$ cat src/rtl/ex_mem_pkg.sv
// Shared widths, control-bit positions and the default EX->MEM payload layout.
package ex_mem_pkg;

    localparam int DATA_WIDTH_D     = 64;
    localparam int REG_ID_WIDTH_D   = 5;
    localparam int MEM_CTRL_WIDTH_D = 2;
    localparam int WB_CTRL_WIDTH_D  = 2;

    localparam int MEM_RD     = 1;
    localparam int MEM_WR     = 0;
    localparam int WB_REGWR   = 1;
    localparam int WB_MEM2REG = 0;

    typedef struct packed {
        logic [DATA_WIDTH_D-1:0]     target;
        logic                        branch_taken;
        logic [DATA_WIDTH_D-1:0]     alu_res;
        logic [DATA_WIDTH_D-1:0]     write_data;
        logic [REG_ID_WIDTH_D-1:0]   dest;
        logic [MEM_CTRL_WIDTH_D-1:0] mem_ctrl;
        logic [WB_CTRL_WIDTH_D-1:0]  wb_ctrl;
    } ex_mem_payload_t;

    localparam int PAYLOAD_W_D = $bits(ex_mem_payload_t);

endpackage

$ cat src/rtl/pipe_skid_buf.sv
// Generic 2-entry valid/ready skid buffer: main slot M drives the output, skid slot S catches
// the entry accepted while M is stalled, so in_ready never depends on out_ready.
module pipe_skid_buf #(
    parameter int WIDTH = 8
) (
    input  logic             clk,
    input  logic             reset,
    input  logic             flush_i,
    input  logic             in_valid_i,
    output logic             in_ready_o,
    input  logic [WIDTH-1:0] in_data_i,
    output logic             out_valid_o,
    input  logic             out_ready_i,
    output logic [WIDTH-1:0] out_data_o,
    output logic [1:0]       occupancy_o
);

    logic             m_valid_q, m_valid_d;
    logic             s_valid_q, s_valid_d;
    logic [WIDTH-1:0] m_data_q, m_data_d;
    logic [WIDTH-1:0] s_data_q, s_data_d;
    logic             in_xfer_s;
    logic             out_xfer_s;

    assign in_ready_o  = !s_valid_q && !reset;
    assign in_xfer_s   = in_valid_i && in_ready_o;
    assign out_xfer_s  = m_valid_q && out_ready_i;
    assign out_valid_o = m_valid_q;
    assign out_data_o  = m_data_q;
    assign occupancy_o = {1'b0, m_valid_q} + {1'b0, s_valid_q};

    // Slot next-state: S refills M first to keep FIFO order; flush drops valids but keeps payloads.
    always_comb begin
        m_valid_d = m_valid_q;
        m_data_d  = m_data_q;
        s_valid_d = s_valid_q;
        s_data_d  = s_data_q;
        if (!m_valid_q || out_xfer_s) begin
            if (s_valid_q) begin
                m_valid_d = 1'b1;
                m_data_d  = s_data_q;
                s_valid_d = in_xfer_s;
                if (in_xfer_s) begin
                    s_data_d = in_data_i;
                end else begin
                    s_data_d = s_data_q;
                end
            end else if (in_xfer_s) begin
                m_valid_d = 1'b1;
                m_data_d  = in_data_i;
            end else begin
                m_valid_d = 1'b0;
            end
        end else begin
            if (in_xfer_s) begin
                s_valid_d = 1'b1;
                s_data_d  = in_data_i;
            end else begin
                s_valid_d = s_valid_q;
            end
        end
        if (flush_i) begin
            m_valid_d = 1'b0;
            s_valid_d = 1'b0;
        end else begin
            m_valid_d = m_valid_d;
        end
    end

    // Slot registers with synchronous reset that also clears payloads.
    always_ff @(posedge clk) begin
        if (reset) begin
            m_valid_q <= 1'b0;
            s_valid_q <= 1'b0;
            m_data_q  <= {WIDTH{1'b0}};
            s_data_q  <= {WIDTH{1'b0}};
        end else begin
            m_valid_q <= m_valid_d;
            s_valid_q <= s_valid_d;
            m_data_q  <= m_data_d;
            s_data_q  <= s_data_d;
        end
    end

    pipe_skid_buf_chk u_chk (
        .clk       (clk),
        .reset     (reset),
        .m_valid_i (m_valid_q),
        .s_valid_i (s_valid_q)
    );

endmodule

$ cat src/rtl/pipe_skid_buf_chk.sv
// Property checker for the skid buffer: the skid slot may only hold data while the main slot does.
module pipe_skid_buf_chk (
    input logic clk,
    input logic reset,
    input logic m_valid_i,
    input logic s_valid_i
);

    a_no_orphan_skid: assert property (@(posedge clk) disable iff (reset) !(s_valid_i && !m_valid_i));

endmodule

$ cat src/rtl/ex_mem_pipe_reg.sv
// EX->MEM boundary register with handshake, skid buffer and flush; control groups masked on bubbles.
// Define EX_MEM_STALL_CNT_EN to build the saturating back-pressure cycle counter.
module ex_mem_pipe_reg
    import ex_mem_pkg::*;
#(
    parameter int DATA_WIDTH     = DATA_WIDTH_D,
    parameter int REG_ID_WIDTH   = REG_ID_WIDTH_D,
    parameter int MEM_CTRL_WIDTH = MEM_CTRL_WIDTH_D,
    parameter int WB_CTRL_WIDTH  = WB_CTRL_WIDTH_D
) (
    input  logic                      clk,
    input  logic                      reset,
    input  logic                      flush,
    input  logic                      in_valid,
    output logic                      in_ready,
    input  logic [DATA_WIDTH-1:0]     target_in,
    input  logic                      branch_taken_in,
    input  logic [DATA_WIDTH-1:0]     alu_res_in,
    input  logic [DATA_WIDTH-1:0]     write_data_in,
    input  logic [REG_ID_WIDTH-1:0]   dest_in,
    input  logic [MEM_CTRL_WIDTH-1:0] mem_ctrl_in,
    input  logic [WB_CTRL_WIDTH-1:0]  wb_ctrl_in,
    output logic                      out_valid,
    input  logic                      out_ready,
    output logic [DATA_WIDTH-1:0]     target_out,
    output logic                      branch_taken_out,
    output logic [DATA_WIDTH-1:0]     alu_res_out,
    output logic [DATA_WIDTH-1:0]     write_data_out,
    output logic [REG_ID_WIDTH-1:0]   dest_out,
    output logic [MEM_CTRL_WIDTH-1:0] mem_ctrl_out,
    output logic [WB_CTRL_WIDTH-1:0]  wb_ctrl_out,
    output logic [1:0]                occupancy,
    output logic [31:0]               stall_cycles
);

    localparam int PAYLOAD_W = 3 * DATA_WIDTH + 1 + REG_ID_WIDTH + MEM_CTRL_WIDTH + WB_CTRL_WIDTH;

    logic [PAYLOAD_W-1:0]      in_payload_s;
    logic [PAYLOAD_W-1:0]      out_payload_s;
    logic [MEM_CTRL_WIDTH-1:0] mem_ctrl_raw_s;
    logic [WB_CTRL_WIDTH-1:0]  wb_ctrl_raw_s;

    assign in_payload_s = {target_in, branch_taken_in, alu_res_in, write_data_in,
                           dest_in, mem_ctrl_in, wb_ctrl_in};

    pipe_skid_buf #(
        .WIDTH (PAYLOAD_W)
    ) u_skid (
        .clk         (clk),
        .reset       (reset),
        .flush_i     (flush),
        .in_valid_i  (in_valid),
        .in_ready_o  (in_ready),
        .in_data_i   (in_payload_s),
        .out_valid_o (out_valid),
        .out_ready_i (out_ready),
        .out_data_o  (out_payload_s),
        .occupancy_o (occupancy)
    );

    assign {target_out, branch_taken_out, alu_res_out, write_data_out,
            dest_out, mem_ctrl_raw_s, wb_ctrl_raw_s} = out_payload_s;

    // A bubble must never write memory or the register file.
    assign mem_ctrl_out = out_valid ? mem_ctrl_raw_s : {MEM_CTRL_WIDTH{1'b0}};
    assign wb_ctrl_out  = out_valid ? wb_ctrl_raw_s  : {WB_CTRL_WIDTH{1'b0}};

`ifdef EX_MEM_STALL_CNT_EN
    logic [31:0] stall_cnt_q, stall_cnt_d;

    // Count stalled-output cycles, saturating; flush deliberately leaves the count alone.
    always_comb begin
        stall_cnt_d = stall_cnt_q;
        if (out_valid && !out_ready && (stall_cnt_q != 32'hFFFF_FFFF)) begin
            stall_cnt_d = stall_cnt_q + 32'd1;
        end else begin
            stall_cnt_d = stall_cnt_q;
        end
    end

    // Counter register.
    always_ff @(posedge clk) begin
        if (reset) begin
            stall_cnt_q <= 32'd0;
        end else begin
            stall_cnt_q <= stall_cnt_d;
        end
    end

    assign stall_cycles = stall_cnt_q;
`else
    assign stall_cycles = 32'd0;
`endif

endmodule

$ cat config.mk
export PLATFORM = ihp-sg13g2
export DESIGN_NAME = ex_mem_pipe_reg
export DESIGN_NICKNAME = d
export VERILOG_FILES = /design/src/rtl/ex_mem_pkg.sv /design/src/rtl/pipe_skid_buf.sv /design/src/rtl/pipe_skid_buf_chk.sv /design/src/rtl/ex_mem_pipe_reg.sv
export SDC_FILE = /design/constraint.sdc
export NUM_CORES = 1
export LEC_CHECK = 0
export ABC_AREA = 1
export ABC_CLOCK_PERIOD_IN_PS = 1760
export BUFFER_PORTS_ARGS = -buffer_cell sg13g2_buf_2
export CAP_MARGIN = 20
export CORE_UTILIZATION = 45
export DETAILED_ROUTE_END_ITERATION = 16
export PLACE_DENSITY = 0.71
export SLEW_MARGIN = 15
export SYNTH_ARGS = -nofsm -noshare
export SYNTH_HDL_FRONTEND = slang
export SYNTH_SLANG_ARGS = --single-unit
$ cat constraint.sdc
create_clock -name clk -period 1.76 [get_ports clk]
set_clock_uncertainty 0.1 [all_clocks]
set_input_delay 0 -clock clk [delete_from_list [all_inputs] [get_ports clk]]
set_output_delay 0 -clock clk [all_outputs]
set_load 0.01 [all_outputs]
# [Yosys cells after proc, flatten, opt, wreduce, memory -nomap -nowiden]
# Index checks and enable logic that the tools add are counted.
[word_totals] ff_bits=406 in_bits=207 output_inout_bits=238 elab_cells=29
[op_classes] n_addsub=1 eq_ne=1 muxes=12 reduce_logical=11
[op_table] cell="$mux 202" n=5
[op_table] cell="$mux 1" n=5
[op_table] cell="$mux 2" n=2
[op_table] cell="$reduce_bool 2->1" n=2
[op_table] cell="$logic_and 1x1->1" n=3
[op_table] cell="$logic_not 1->1" n=3
[op_table] cell="$add 1x1->2" n=1
[op_table] cell="$ne 2x1->1 const B" n=1
[op_table] cell="$reduce_and 2->1" n=1
[op_table] cell="$reduce_or 2->1" n=1
[op_table] cell="$logic_or 1x1->1" n=1

# [Logic depth before layout (Yosys ltp)]
# Gate-level depths: netlist (run 1).
[logic_depth] depth_word=6 depth_mapped=10 mapped_depth_nobuf=6

# [Hierarchy]
# A second synthesis (run 1) with hierarchy kept.
[hier_totals] hier_cells=3097 hier_area_um2=44197.0
[by_module_without_submodules] mod="pipe_skid_buf" n_inst=1 cells_each=3056 area_per_inst_um2=43903.0 seq_area_each_um2=19889.5
[by_module_without_submodules] mod="ex_mem_pipe_reg" n_inst=1 cells_each=41 area_per_inst_um2=293.9 seq_area_each_um2=0.0

# [Least setup slack after synthesis (run 1)]
# Ideal clock, no wire load.
[synth_timing] path_kind="register -> register" from="register u_skid.m_valid_q, in the netlist u_skid.out_valid_o" to="register u_skid.s_data_q[21]" setup_ns=0.119 arrival_time_ns=0.912 required_time_ns=1.541 setup_slack_ns=0.629 path_stages_with_launch=11 n_path_buf=5 period_less_slack_ns=1.131 path_cell_list="dfrbpq_1 buf_8 nand2b_2 buf_8 inv_4 and2_1 buf_8 buf_16 buf_16 nor2_2 nor2_2"
[synth_between] elab_chain_cells=3 word_cells_on_any_way=5 cone_classes="eq/ne: 1; mux: 1; reduce/logical: 3"
[synth_rtl] element="start, declared" line_no="pipe_skid_buf.sv:18" source="logic m_valid_q, m_valid_d;"
[synth_rtl] element="start signal, assigned" line_no="pipe_skid_buf.sv:78" source="m_valid_q <= m_valid_d;"
[synth_rtl] element="$logic_not 1->1 or $logic_and 1x1->1 (tied branches)" line_no="pipe_skid_buf.sv:38, pipe_skid_buf.sv:27"
[synth_rtl] element="$logic_or 1x1->1 *" line_no="pipe_skid_buf.sv:38" source="if (!m_valid_q || out_xfer_s) begin"
[synth_rtl] element="$ne 2x1->1 (no source line) or $mux 202 (tied branches)"
[synth_rtl] element="end signal, assigned" line_no="pipe_skid_buf.sv:76" source="s_data_q <= {WIDTH{1'b0}};"
[synth_rtl] element="end signal, assigned" line_no="pipe_skid_buf.sv:81" source="s_data_q <= s_data_d;"
[synth_rtl] element="end, declared" line_no="pipe_skid_buf.sv:21" source="logic [WIDTH-1:0] s_data_q, s_data_d;"
# Every way passes the cells marked *; elsewhere a longest branch is shown, timed or not.
# A chain may end at the register's enable or synchronous reset.

# [Worst setup path after layout (run 1)]
[layout_timing] from="register u_skid.m_valid_q, in the netlist u_skid.out_valid_o" to="register u_skid.m_data_q[146], in the netlist u_skid.out_data_o[146]"
[layout_between] elab_chain_cells=3 word_cells_on_any_way=4 cone_classes="reduce/logical: 4"
[layout_rtl] element="$logic_not 1->1 or $logic_and 1x1->1 (tied branches)" line_no="pipe_skid_buf.sv:38, pipe_skid_buf.sv:27"
[layout_rtl] element="$logic_or 1x1->1 *" line_no="pipe_skid_buf.sv:38"
[layout_rtl] element="$reduce_and 2->1 (no source line) *"
[layout_rtl] element="end signal, assigned" line_no="pipe_skid_buf.sv:75" source="m_data_q <= {WIDTH{1'b0}};"
[layout_rtl] element="end signal, assigned" line_no="pipe_skid_buf.sv:80" source="m_data_q <= m_data_d;"
[layout_rtl] element="end, declared" line_no="pipe_skid_buf.sv:20" source="logic [WIDTH-1:0] m_data_q, m_data_d;"
# Marks and branches as above.

==> flow_summary.rst, run 1 <==
.. list-table::
   :header-rows: 1

   * - Metric
     - Value
   * - Leakage power summed over all cells
     - a little over 3000 nW
   * - I/O pin total
     - roughly 450
   * - Routed wire length on Metal4
     - roughly 1300 um
   * - Switching share of power
     - 0.176
   * - Clock insertion delay at the later pin of the skew report
     - 0.29 ns
   * - Number of buffers created by CTS
     - 60
   * - Net switching power of the design
     - 4.13 mW
   * - Max_slew headroom
     - 0.889
   * - TritonCTS clock tree
     - done
   * - Vertical extent of the die
     - about 350 um
   * - Total Wirelength
     - around 94000 um
   * - Global route overflow
     - 0
   * - Wl on Metal2
     - between 40000 and 50000 um
   * - Final Critical Period
     - around 1.5 ns
   * - WP data required
     - ~1.8 ns
   * - Max-cap violations
     - 0
   * - Total Neg Setup Slack
     - 0 ns
   * - Number of H-tree levels
     - 3
   * - Startpoint type of the worst setup path
     - flip-flop
   * - Wire length per cell
     - approximately 22 um
   * - Crit path DAT
     - about 1.6 ns
   * - DRC
     - 0
   * - I/O Buffers
     - 412
   * - Reg clk slew, reported paths
     - 0.03 ns
   * - Max Clock Freq
     - roughly 0.65 GHz
   * - Number of storage elements in the synthesis netlist
     - 406
   * - Setup violators final
     - 0
   * - Number of well taps
     - 0
   * - Pwr/cell area
     - around 420 mW/mm^2
   * - Wire length of the first global-routing pass
     - ~150000 um
   * - DIE WIDTH
     - ~350 um
   * - Worst setup path class
     - flip-flop to flip-flop
   * - Router iterations before antenna repair
     - 5
   * - Number of different library cells in the post-synthesis netlist
     - 27
   * - Most used flip-flop cell after synthesis
     - sg13g2_dfrbpq_1
   * - Leading cell types in the layout, fill and taps excluded
     - sg13g2_nand2_1, sg13g2_buf_2, sg13g2_inv_1
   * - Antenna violations before repair
     - 0
   * - Sequential group share of total power
     - 0.555
   * - Buffer type at the clock tree root
     - sg13g2_buf_16
   * - Int Pwr
     - roughly 19 mW
   * - Total number of vias
     - a little over 20000
   * - Standard-cell row count
     - 83
   * - Post-route antenna net violation count
     - 0
   * - Peak supply drop
     - between 0.02 and 0.025 V
   * - Final estimated routing congestion in global placement
     - between 0.5 and 0.6
   * - N_diodes
     - 0
   * - Area added between synthesis and finish
     - 22.8%
   * - Cell area reported after detailed placement
     - slightly below 0.05 sq mm
   * - Sort of element at the end of the critical path
     - flip-flop
   * - Pins over their fanout limit
     - 0
   * - Core Box Area
     - approximately 0.10 sq mm
   * - DR vias/cell
     - around 4.8
   * - RSZ-0062 raised after global routing
     - false
   * - Starting Density
     - 0.457
   * - Largest net degree at the start of global routing
     - 9
   * - Total count of max-transition violations in the final report
     - 0
   * - Number of sinks on the clock net
     - slightly above 400
   * - Nets@finish
     - approximately 4500
   * - HP Class
     - input pin to flip-flop
   * - Number of buffers between clock root and the deepest sink
     - 3
   * - Share of post-route cells with drive strength above 1
     - 0.240
   * - Number of hold violations in the final report
     - 0
   * - Crit Path Max Fanout
     - 8
   * - Status
     - complete, no violations
   * - Leading cell type in the layout, fill and taps excluded
     - sg13g2_nand2_1
   * - Mean Syn Cell Area
     - 13.8 sq um
   * - Share of synthesized area occupied by flip-flops and latches
     - 0.437
   * - Portion of the clock cycle consumed by the worst path in the final layout
     - 0.873
   * - DRT iter0 DRCs
     - between 800 and 900
   * - Total routing usage reported by global routing
     - 0.0970
   * - Area of the die
     - roughly 0.12 sq mm
   * - Via count of the first global-routing pass
     - ~22000
   * - Slew at the pin with the worst max-slew slack
     - around 0.28 ns
   * - Post-DP HPWL
     - approximately 70000 um
   * - Metal3 WL
     - about 46000 um
   * - Number of cells produced by synthesis
     - 3294
   * - Cell area after layout
     - between 0.05 and 0.06 sq mm
   * - Number of warning messages in the yosys log
     - 1
   * - Clock network fraction of design power
     - 0.350
   * - Cell area after technology mapping
     - between 0.04 and 0.05 sq mm
   * - Combinational Power Share
     - 0.094
repair_timing:
item	4_1_cts	5_1_grt
hold buffers	209	0
endpoints found under the hold margin	405	0
setup buffers	0	0
gates resized for setup	0	0
final cells by class:
type	count	area, sq um
inverter	413	2260
multi-input combinational	2037	17700
clock inverter	1	7.26
fill	5501	43700
timing repair buffer	948	9840
tie	438	3180
sequential	406	19900
clock buffer	65	2950
registers in the layout (all words and copies together) (netlist names):
name,flops
u_skid.s_valid_q,1
u_skid.out_data_o,202
u_skid.s_data_q,202
u_skid.out_valid_o,1
cell families after synthesis:
group	after synthesis	synth area share
AOI/OAI and AO/OA	205	0.0410
other	2	0.000319
xor gates and xnor gates	1	0.000319
DFF	406	0.437
and+or+nand+nor	1831	0.349
buffers and inverters	849	0.172
cells in the mapped netlist, types with 50 or more instances:
master | n | area share
sg13g2_nor2_1 | 247 | 0.039
sg13g2_a21oi_1 | 203 | 0.040
sg13g2_nor2_2 | 360 | 0.086
sg13g2_buf_4 | 50 | 0.016
sg13g2_nand2_2 | 120 | 0.029
sg13g2_nor2b_1 | 182 | 0.036
sg13g2_inv_1 | 411 | 0.049
sg13g2_dfrbpq_1 | 406 | 0.44
sg13g2_nand3_1 | 202 | 0.040
sg13g2_buf_1 | 252 | 0.040
sg13g2_nand2_1 | 694 | 0.11
sg13g2_buf_2 | 66 | 0.013
routing by layer:
metal	vias to the layer above	part of all wire	track usage
Metal1	11518	-	-
Metal3	219	0.49	0.172
Metal2	8882	0.50	0.219
Metal4	2	0.014	0.000405
Metal5	-	0.000021	0
power by group through the flow:
stage	clock network, mW	logic, mW	registers [mW]
2_1_floorplan	0	1.48	13.1
3_3_place_gp	0	1.87	13.1
3_5_place_dp	0	1.88	13.1
4_1_cts	8.34	2.18	13.0
5_1_grt	8.68	2.46	13.1
6_report	8.23	2.21	13.0
worst max-delay path: stages, from the launching register on:
cell,delay (ns)
sg13g2_dfrbpq_1,0.27
sg13g2_nand2b_2,0.18
sg13g2_nand2_1,0.23
sg13g2_buf_4,0.20
sg13g2_buf_2,0.14
sg13g2_buf_1,0.14
sg13g2_nand2_1,0.06
sg13g2_nor2b_1,0.08
path summary, 6_finish.rpt:
path	depth (start not counted)	slack [ns]	end	startpoint
worst min-delay path	6	0.08	u_skid.s_data_q[17]$_SDFFE_PP0P_	out_ready
worst max-delay path	7	0.22	u_skid.out_data_o[146]$_SDFFE_PP0P_	u_skid.out_valid_o$_SDFFE_PP0P_
worst min register to register	2	0.21	u_skid.s_data_q[5]$_SDFFE_PP0P_	u_skid.s_data_q[5]$_SDFFE_PP0P_
worst max register to register	7	0.22	u_skid.out_data_o[146]$_SDFFE_PP0P_	u_skid.out_valid_o$_SDFFE_PP0P_
through the flow:
stage / worst slack (ns) / hold slack, ns / power, mW / utilization / instances
finish: 0.224 / 0.0757 / 23.5 / 0.561 / 4308
global route: 0.0743 / 0.0415 / 24.2 / 0.561 / 4308
CTS: 0.204 / 0.00161 / 23.6 / 0.561 / 4308
detailed placement: 0.212 / 0.140 / 15.0 / 0.497 / 4033
global placement: 0.255 / 0.140 / 15.0 / 0.497 / 4033
floorplan: 0.629 / -0.0647 / 14.6 / - / 3730
(Power assumes the default switching activity.)
==> inputs of run 2 (changes only) <==
Settings changed: PLACE_DENSITY 0.71 to 0.72, SYNTH_HIERARCHICAL set to 1.
==> run 2 against run 1 <==
Non-clock buffer count is 3 higher. Core utilization is 1.5 points higher. Combinational power is 5% higher. Global-route usage is 0.61 points higher. Synthesized cell count is 6.0% lower. Hold slack better by 0.11 ns. Via count is 3.6% higher. Power is 0.52% higher. Sequential share of layout area hardly changed. Clock-buffer cell count stayed put. Highest routed layer unchanged.
==> flow_summary.rst, run 2 <==
.. list-table::
   :header-rows: 1

   * - Metric
     - Value
   * - Antenna violations before repair
     - 0 (unchanged)
   * - Largest net degree at the start of global routing
     - 9 (unchanged)
   * - Number of different library cells in the post-synthesis netlist
     - 26 (was 27)
   * - RSZ-0062 raised after global routing
     - false (unchanged)
   * - DR vias/cell
     - 4.96 (was 4.79)
   * - Core Box Area
     - 0.0970 sq mm (was 0.0995 sq mm)
   * - Total Wirelength
     - 98000 um (was 94200 um)
   * - DRT iter0 DRCs
     - 1050 (was 877)
   * - Instance count after placement with tap cells included
     - 4039 (was 4033)
   * - Standard-cell row count
     - 82 (was 83)
   * - Post-route antenna net violation count
     - 0 (unchanged)
   * - Synth cell count leaders
     - sg13g2_nand2_1, sg13g2_inv_1, sg13g2_dfrbpq_1 (unchanged)
   * - Total routing usage reported by global routing
     - 0.103 (was 0.0970)
   * - Launch point of the worst reg-to-reg path
     - u_skid/out_valid_o$_SDFFE_PP0P_ (was u_skid.out_valid_o$_SDFFE_PP0P_)
   * - Most used flip-flop cell after synthesis
     - sg13g2_dfrbpq_1 (unchanged)
   * - Setup violators final
     - 0 (unchanged)
   * - Endpoint of the worst setup timing path
     - u_skid/s_data_q[18]$_SDFFE_PP0P_ (was u_skid.out_data_o[146]$_SDFFE_PP0P_)
   * - Crit path launch
     - u_skid/out_valid_o$_SDFFE_PP0P_ (was u_skid.out_valid_o$_SDFFE_PP0P_)
   * - Final Critical Period
     - 1.58 ns (was 1.54 ns)
   * - Cell area after technology mapping
     - 0.0442 sq mm (was 0.0455 sq mm)
   * - Sort of element at the end of the critical path
     - flip-flop (unchanged)
   * - Register-to-register path setup slack
     - 0.18 ns (was 0.22 ns)
   * - Mean Syn Cell Area
     - 14.3 sq um (was 13.8 sq um)
   * - Via count of the first global-routing pass
     - 21797 (was 21827)
   * - Number of hold violations in the final report
     - 0 (unchanged)
   * - Share of post-route cells with drive strength above 1
     - 0.243 (was 0.240)
   * - Nets@finish
     - 4514 (was 4511)
   * - Number of buffers between clock root and the deepest sink
     - 3 (unchanged)
   * - Top delay family on crit path
     - buffers and inverters (was simple AND/OR/NAND/NOR gates)
   * - Wire length per cell
     - 22.7 um (was 21.9 um)
   * - Worst path slowest cell
     - sg13g2_buf_1 (was sg13g2_dfrbpq_1)
   * - DIE WIDTH
     - 348 um (was 353 um)
   * - Top cells by area in the synthesized netlist
     - sg13g2_dfrbpq_1, sg13g2_nand2_1, sg13g2_nor2_2, sg13g2_inv_1, sg13g2_buf_16 (was sg13g2_dfrbpq_1, sg13g2_nand2_1, sg13g2_nor2_2, sg13g2_inv_1, sg13g2_a21oi_1)
   * - Pwr/cell area
     - 422 mW/mm^2 (was 420 mW/mm^2)
   * - Cell taking the most area after synthesis
     - sg13g2_dfrbpq_1 (unchanged)
   * - Buffer type at the clock tree root
     - sg13g2_buf_16 (unchanged)
   * - Cell with the most instances after synthesis
     - sg13g2_nand2_1 (unchanged)
   * - Number of well taps
     - 0 (unchanged)
   * - Max Clock Freq
     - 0.632 GHz (was 0.651 GHz)
   * - Wire length of the first global-routing pass
     - 149000 um (was 146000 um)
   * - Endpoint of the worst register-to-register path
     - u_skid/s_data_q[18]$_SDFFE_PP0P_ (was u_skid.out_data_o[146]$_SDFFE_PP0P_)
   * - WP data required
     - 1.83 ns (was 1.84 ns)
   * - HP Class
     - input pin to flip-flop (unchanged)
   * - Total count of max-transition violations in the final report
     - 0 (unchanged)
   * - Cell count of the worst hold path
     - 7 (was 6)
   * - Share of synthesized area occupied by flip-flops and latches
     - 0.450 (was 0.437)
   * - Worst path cell trace
     - nand2b_1 > inv_4 > and2_1 > buf_8 > buf_2 > buf_2 > buf_1 > nor2_1 > nor2_1 (was nand2b_2 > nand2_1 > buf_4 > buf_2 > buf_1 > nand2_1 > nor2b_1)
   * - Post-synth top area share
     - 0.450 (was 0.437)
   * - Vertical extent of the die
     - 348 um (was 353 um)
   * - Number of cells traversed by the worst register-to-register path
     - 9 (was 7)
   * - I/O Buffers
     - 412 (unchanged)
   * - Number of H-tree levels
     - 3 (unchanged)
   * - Pins over their fanout limit
     - 0 (unchanged)
   * - Global route overflow
     - 0 (unchanged)
   * - Number of warning messages in the yosys log
     - 4 (was 1)
   * - Number of storage elements in the synthesis netlist
     - 406 (unchanged)
   * - Non-filler cells, final
     - 4311 (was 4308)
   * - Maximum cell stage delay along the critical path
     - 0.20 ns (was 0.27 ns)
   * - Leakage power summed over all cells
     - 2950 nW (was 3090 nW)
   * - N_diodes
     - 0 (unchanged)
   * - Number of cells produced by synthesis
     - 3097 (was 3294)
   * - Portion of the clock cycle consumed by the worst path in the final layout
     - 0.900 (was 0.873)
   * - Resize count post-CTS
     - 0 (unchanged)
   * - Leading cell types in the layout, fill and taps excluded
     - sg13g2_nand2_1, sg13g2_buf_2, sg13g2_inv_1 (unchanged)
   * - Peak supply drop
     - 0.0130 V (was 0.0233 V)
   * - Area added between synthesis and finish
     - 26.4% (was 22.8%)
   * - Max_slew headroom
     - 0.899 (was 0.889)
   * - TritonCTS clock tree
     - done (unchanged)
   * - Starting Density
     - 0.456 (was 0.457)
   * - Crit path DAT
     - 1.65 ns (was 1.61 ns)
   * - Area of the die
     - 0.121 sq mm (was 0.125 sq mm)
   * - Number of sinks on the clock net
     - 406 (unchanged)
   * - Status
     - complete, no violations (unchanged)
   * - Number of buffers created by CTS
     - 60 (unchanged)
   * - Leading cell type in the layout, fill and taps excluded
     - sg13g2_nand2_1 (unchanged)
   * - Post-DP HPWL
     - 72900 um (was 71200 um)
   * - Total number of vias
     - 21371 (was 20621)
   * - I/O pin total
     - 445 (unchanged)
   * - Startpoint type of the worst setup path
     - flip-flop (unchanged)
   * - Reg clk slew, reported paths
     - 0.03 ns (about the same)
   * - Total Power
     - 23.6 mW (was 23.5 mW)
   * - DRC
     - 0 (unchanged)
   * - Final estimated routing congestion in global placement
     - 0.558 (was 0.556)
   * - Max-cap violations
     - 0 (unchanged)
   * - Slew at the pin with the worst max-slew slack
     - 0.252 ns (was 0.278 ns)
   * - Total Neg Setup Slack
     - 0 ns (unchanged)
   * - Crit. path cell count
     - 9 (was 7)
   * - Worst setup path class
     - flip-flop to flip-flop (unchanged)
   * - Critical path buffer and inverter count
     - 5 (was 3)
   * - Clock insertion delay at the later pin of the skew report
     - 0.29 ns (about the same)
   * - Crit Path Max Fanout
     - 8 (unchanged)
   * - Router iterations before antenna repair
     - 5 (unchanged)
[run 2: changes by cell type after synthesis, sizes merged]
cell and change:
a21oi -1, buf -197, nand2b -1, nor2 +1, nor4 +1
[run 2: final cells by class]
cell class | instances | area, sq um
Timing Repair Buffer | 951 | 9840
Clock inverter | 1 | 7.26
Inverter | 413 | 2260
Tie cell | 438 | 3180
Fill cell | 5229 | 41100
Sequential cell | 406 | 19900
Multi-Input combinational cell | 2037 | 17700
Clock buffer | 65 | 2950
[run 2: worst min path at each step]
stage,startpoint,to,slack [ns]
after floorplan,flush,u_skid/out_valid_o$_SDFFE_PP0P_,-0.04
after global placement,flush,u_skid/out_valid_o$_SDFFE_PP0P_,0.08
after detailed placement,flush,u_skid/out_valid_o$_SDFFE_PP0P_,0.08
after CTS,in_valid,u_skid/out_data_o[197]$_SDFFE_PP0P_,0.13
after global routing,in_valid,u_skid/out_data_o[197]$_SDFFE_PP0P_,0.14
final,in_valid,u_skid/out_data_o[197]$_SDFFE_PP0P_,0.18
[run 2: timing repair]
item	CTS	global route
setup buffers	0	0
endpoints found under the hold margin	404	0
hold buffers	206	0
[run 2: routing by layer]
metal	share of wire	up-vias	track usage	routed length (um)
Metal1	-	11530	-	-
Metal2	0.54	9404	0.261	53200
Metal3	0.42	433	0.158	41200
Metal4	0.036	4	0.00343	3570
Metal5	0.00033	-	0	32
[run 2: cells by family (layout without fill, tap and decap cells)]
| kind of cell | count (synthesis) | after routing | synth area share |
|---|---|---|---|
| simple gates | 1832 | 1832 | 0.359 |
| buf+inv | 652 | 1430 | 0.148 |
| flops | 406 | 406 | 0.450 |
| compound gates | 204 | 204 | 0.0420 |
| other cells | 2 | 438 | 0.000328 |
| xor+xnor | 1 | 1 | 0.000328 |
[run 2: power by group]
part	internal (mW)	switching, mW
registers	12.9	0.125
clock network	5.37	2.85
logic	1.14	1.19
[run 2: per-stage QoR]
stage | setup WS, ns | area [sq um] | util | hold slack (ns)
finish | 0.177 | 55900 | 0.576 | 0.182
global route | 0.0370 | 55900 | 0.576 | 0.143
CTS | 0.116 | 55900 | 0.576 | 0.130
detailed placement | 0.145 | 49500 | 0.511 | 0.0771
global placement | 0.342 | 49500 | 0.511 | 0.0816
floorplan | 0.629 | 47400 | - | -0.0419
[run 2: worst min-delay path, delay by kind of cell]
family | cells | cell delay [ns]
simple gates | 4 | 0.24
buf+inv | 2 | 0.19
compound gates | 1 | 0.09
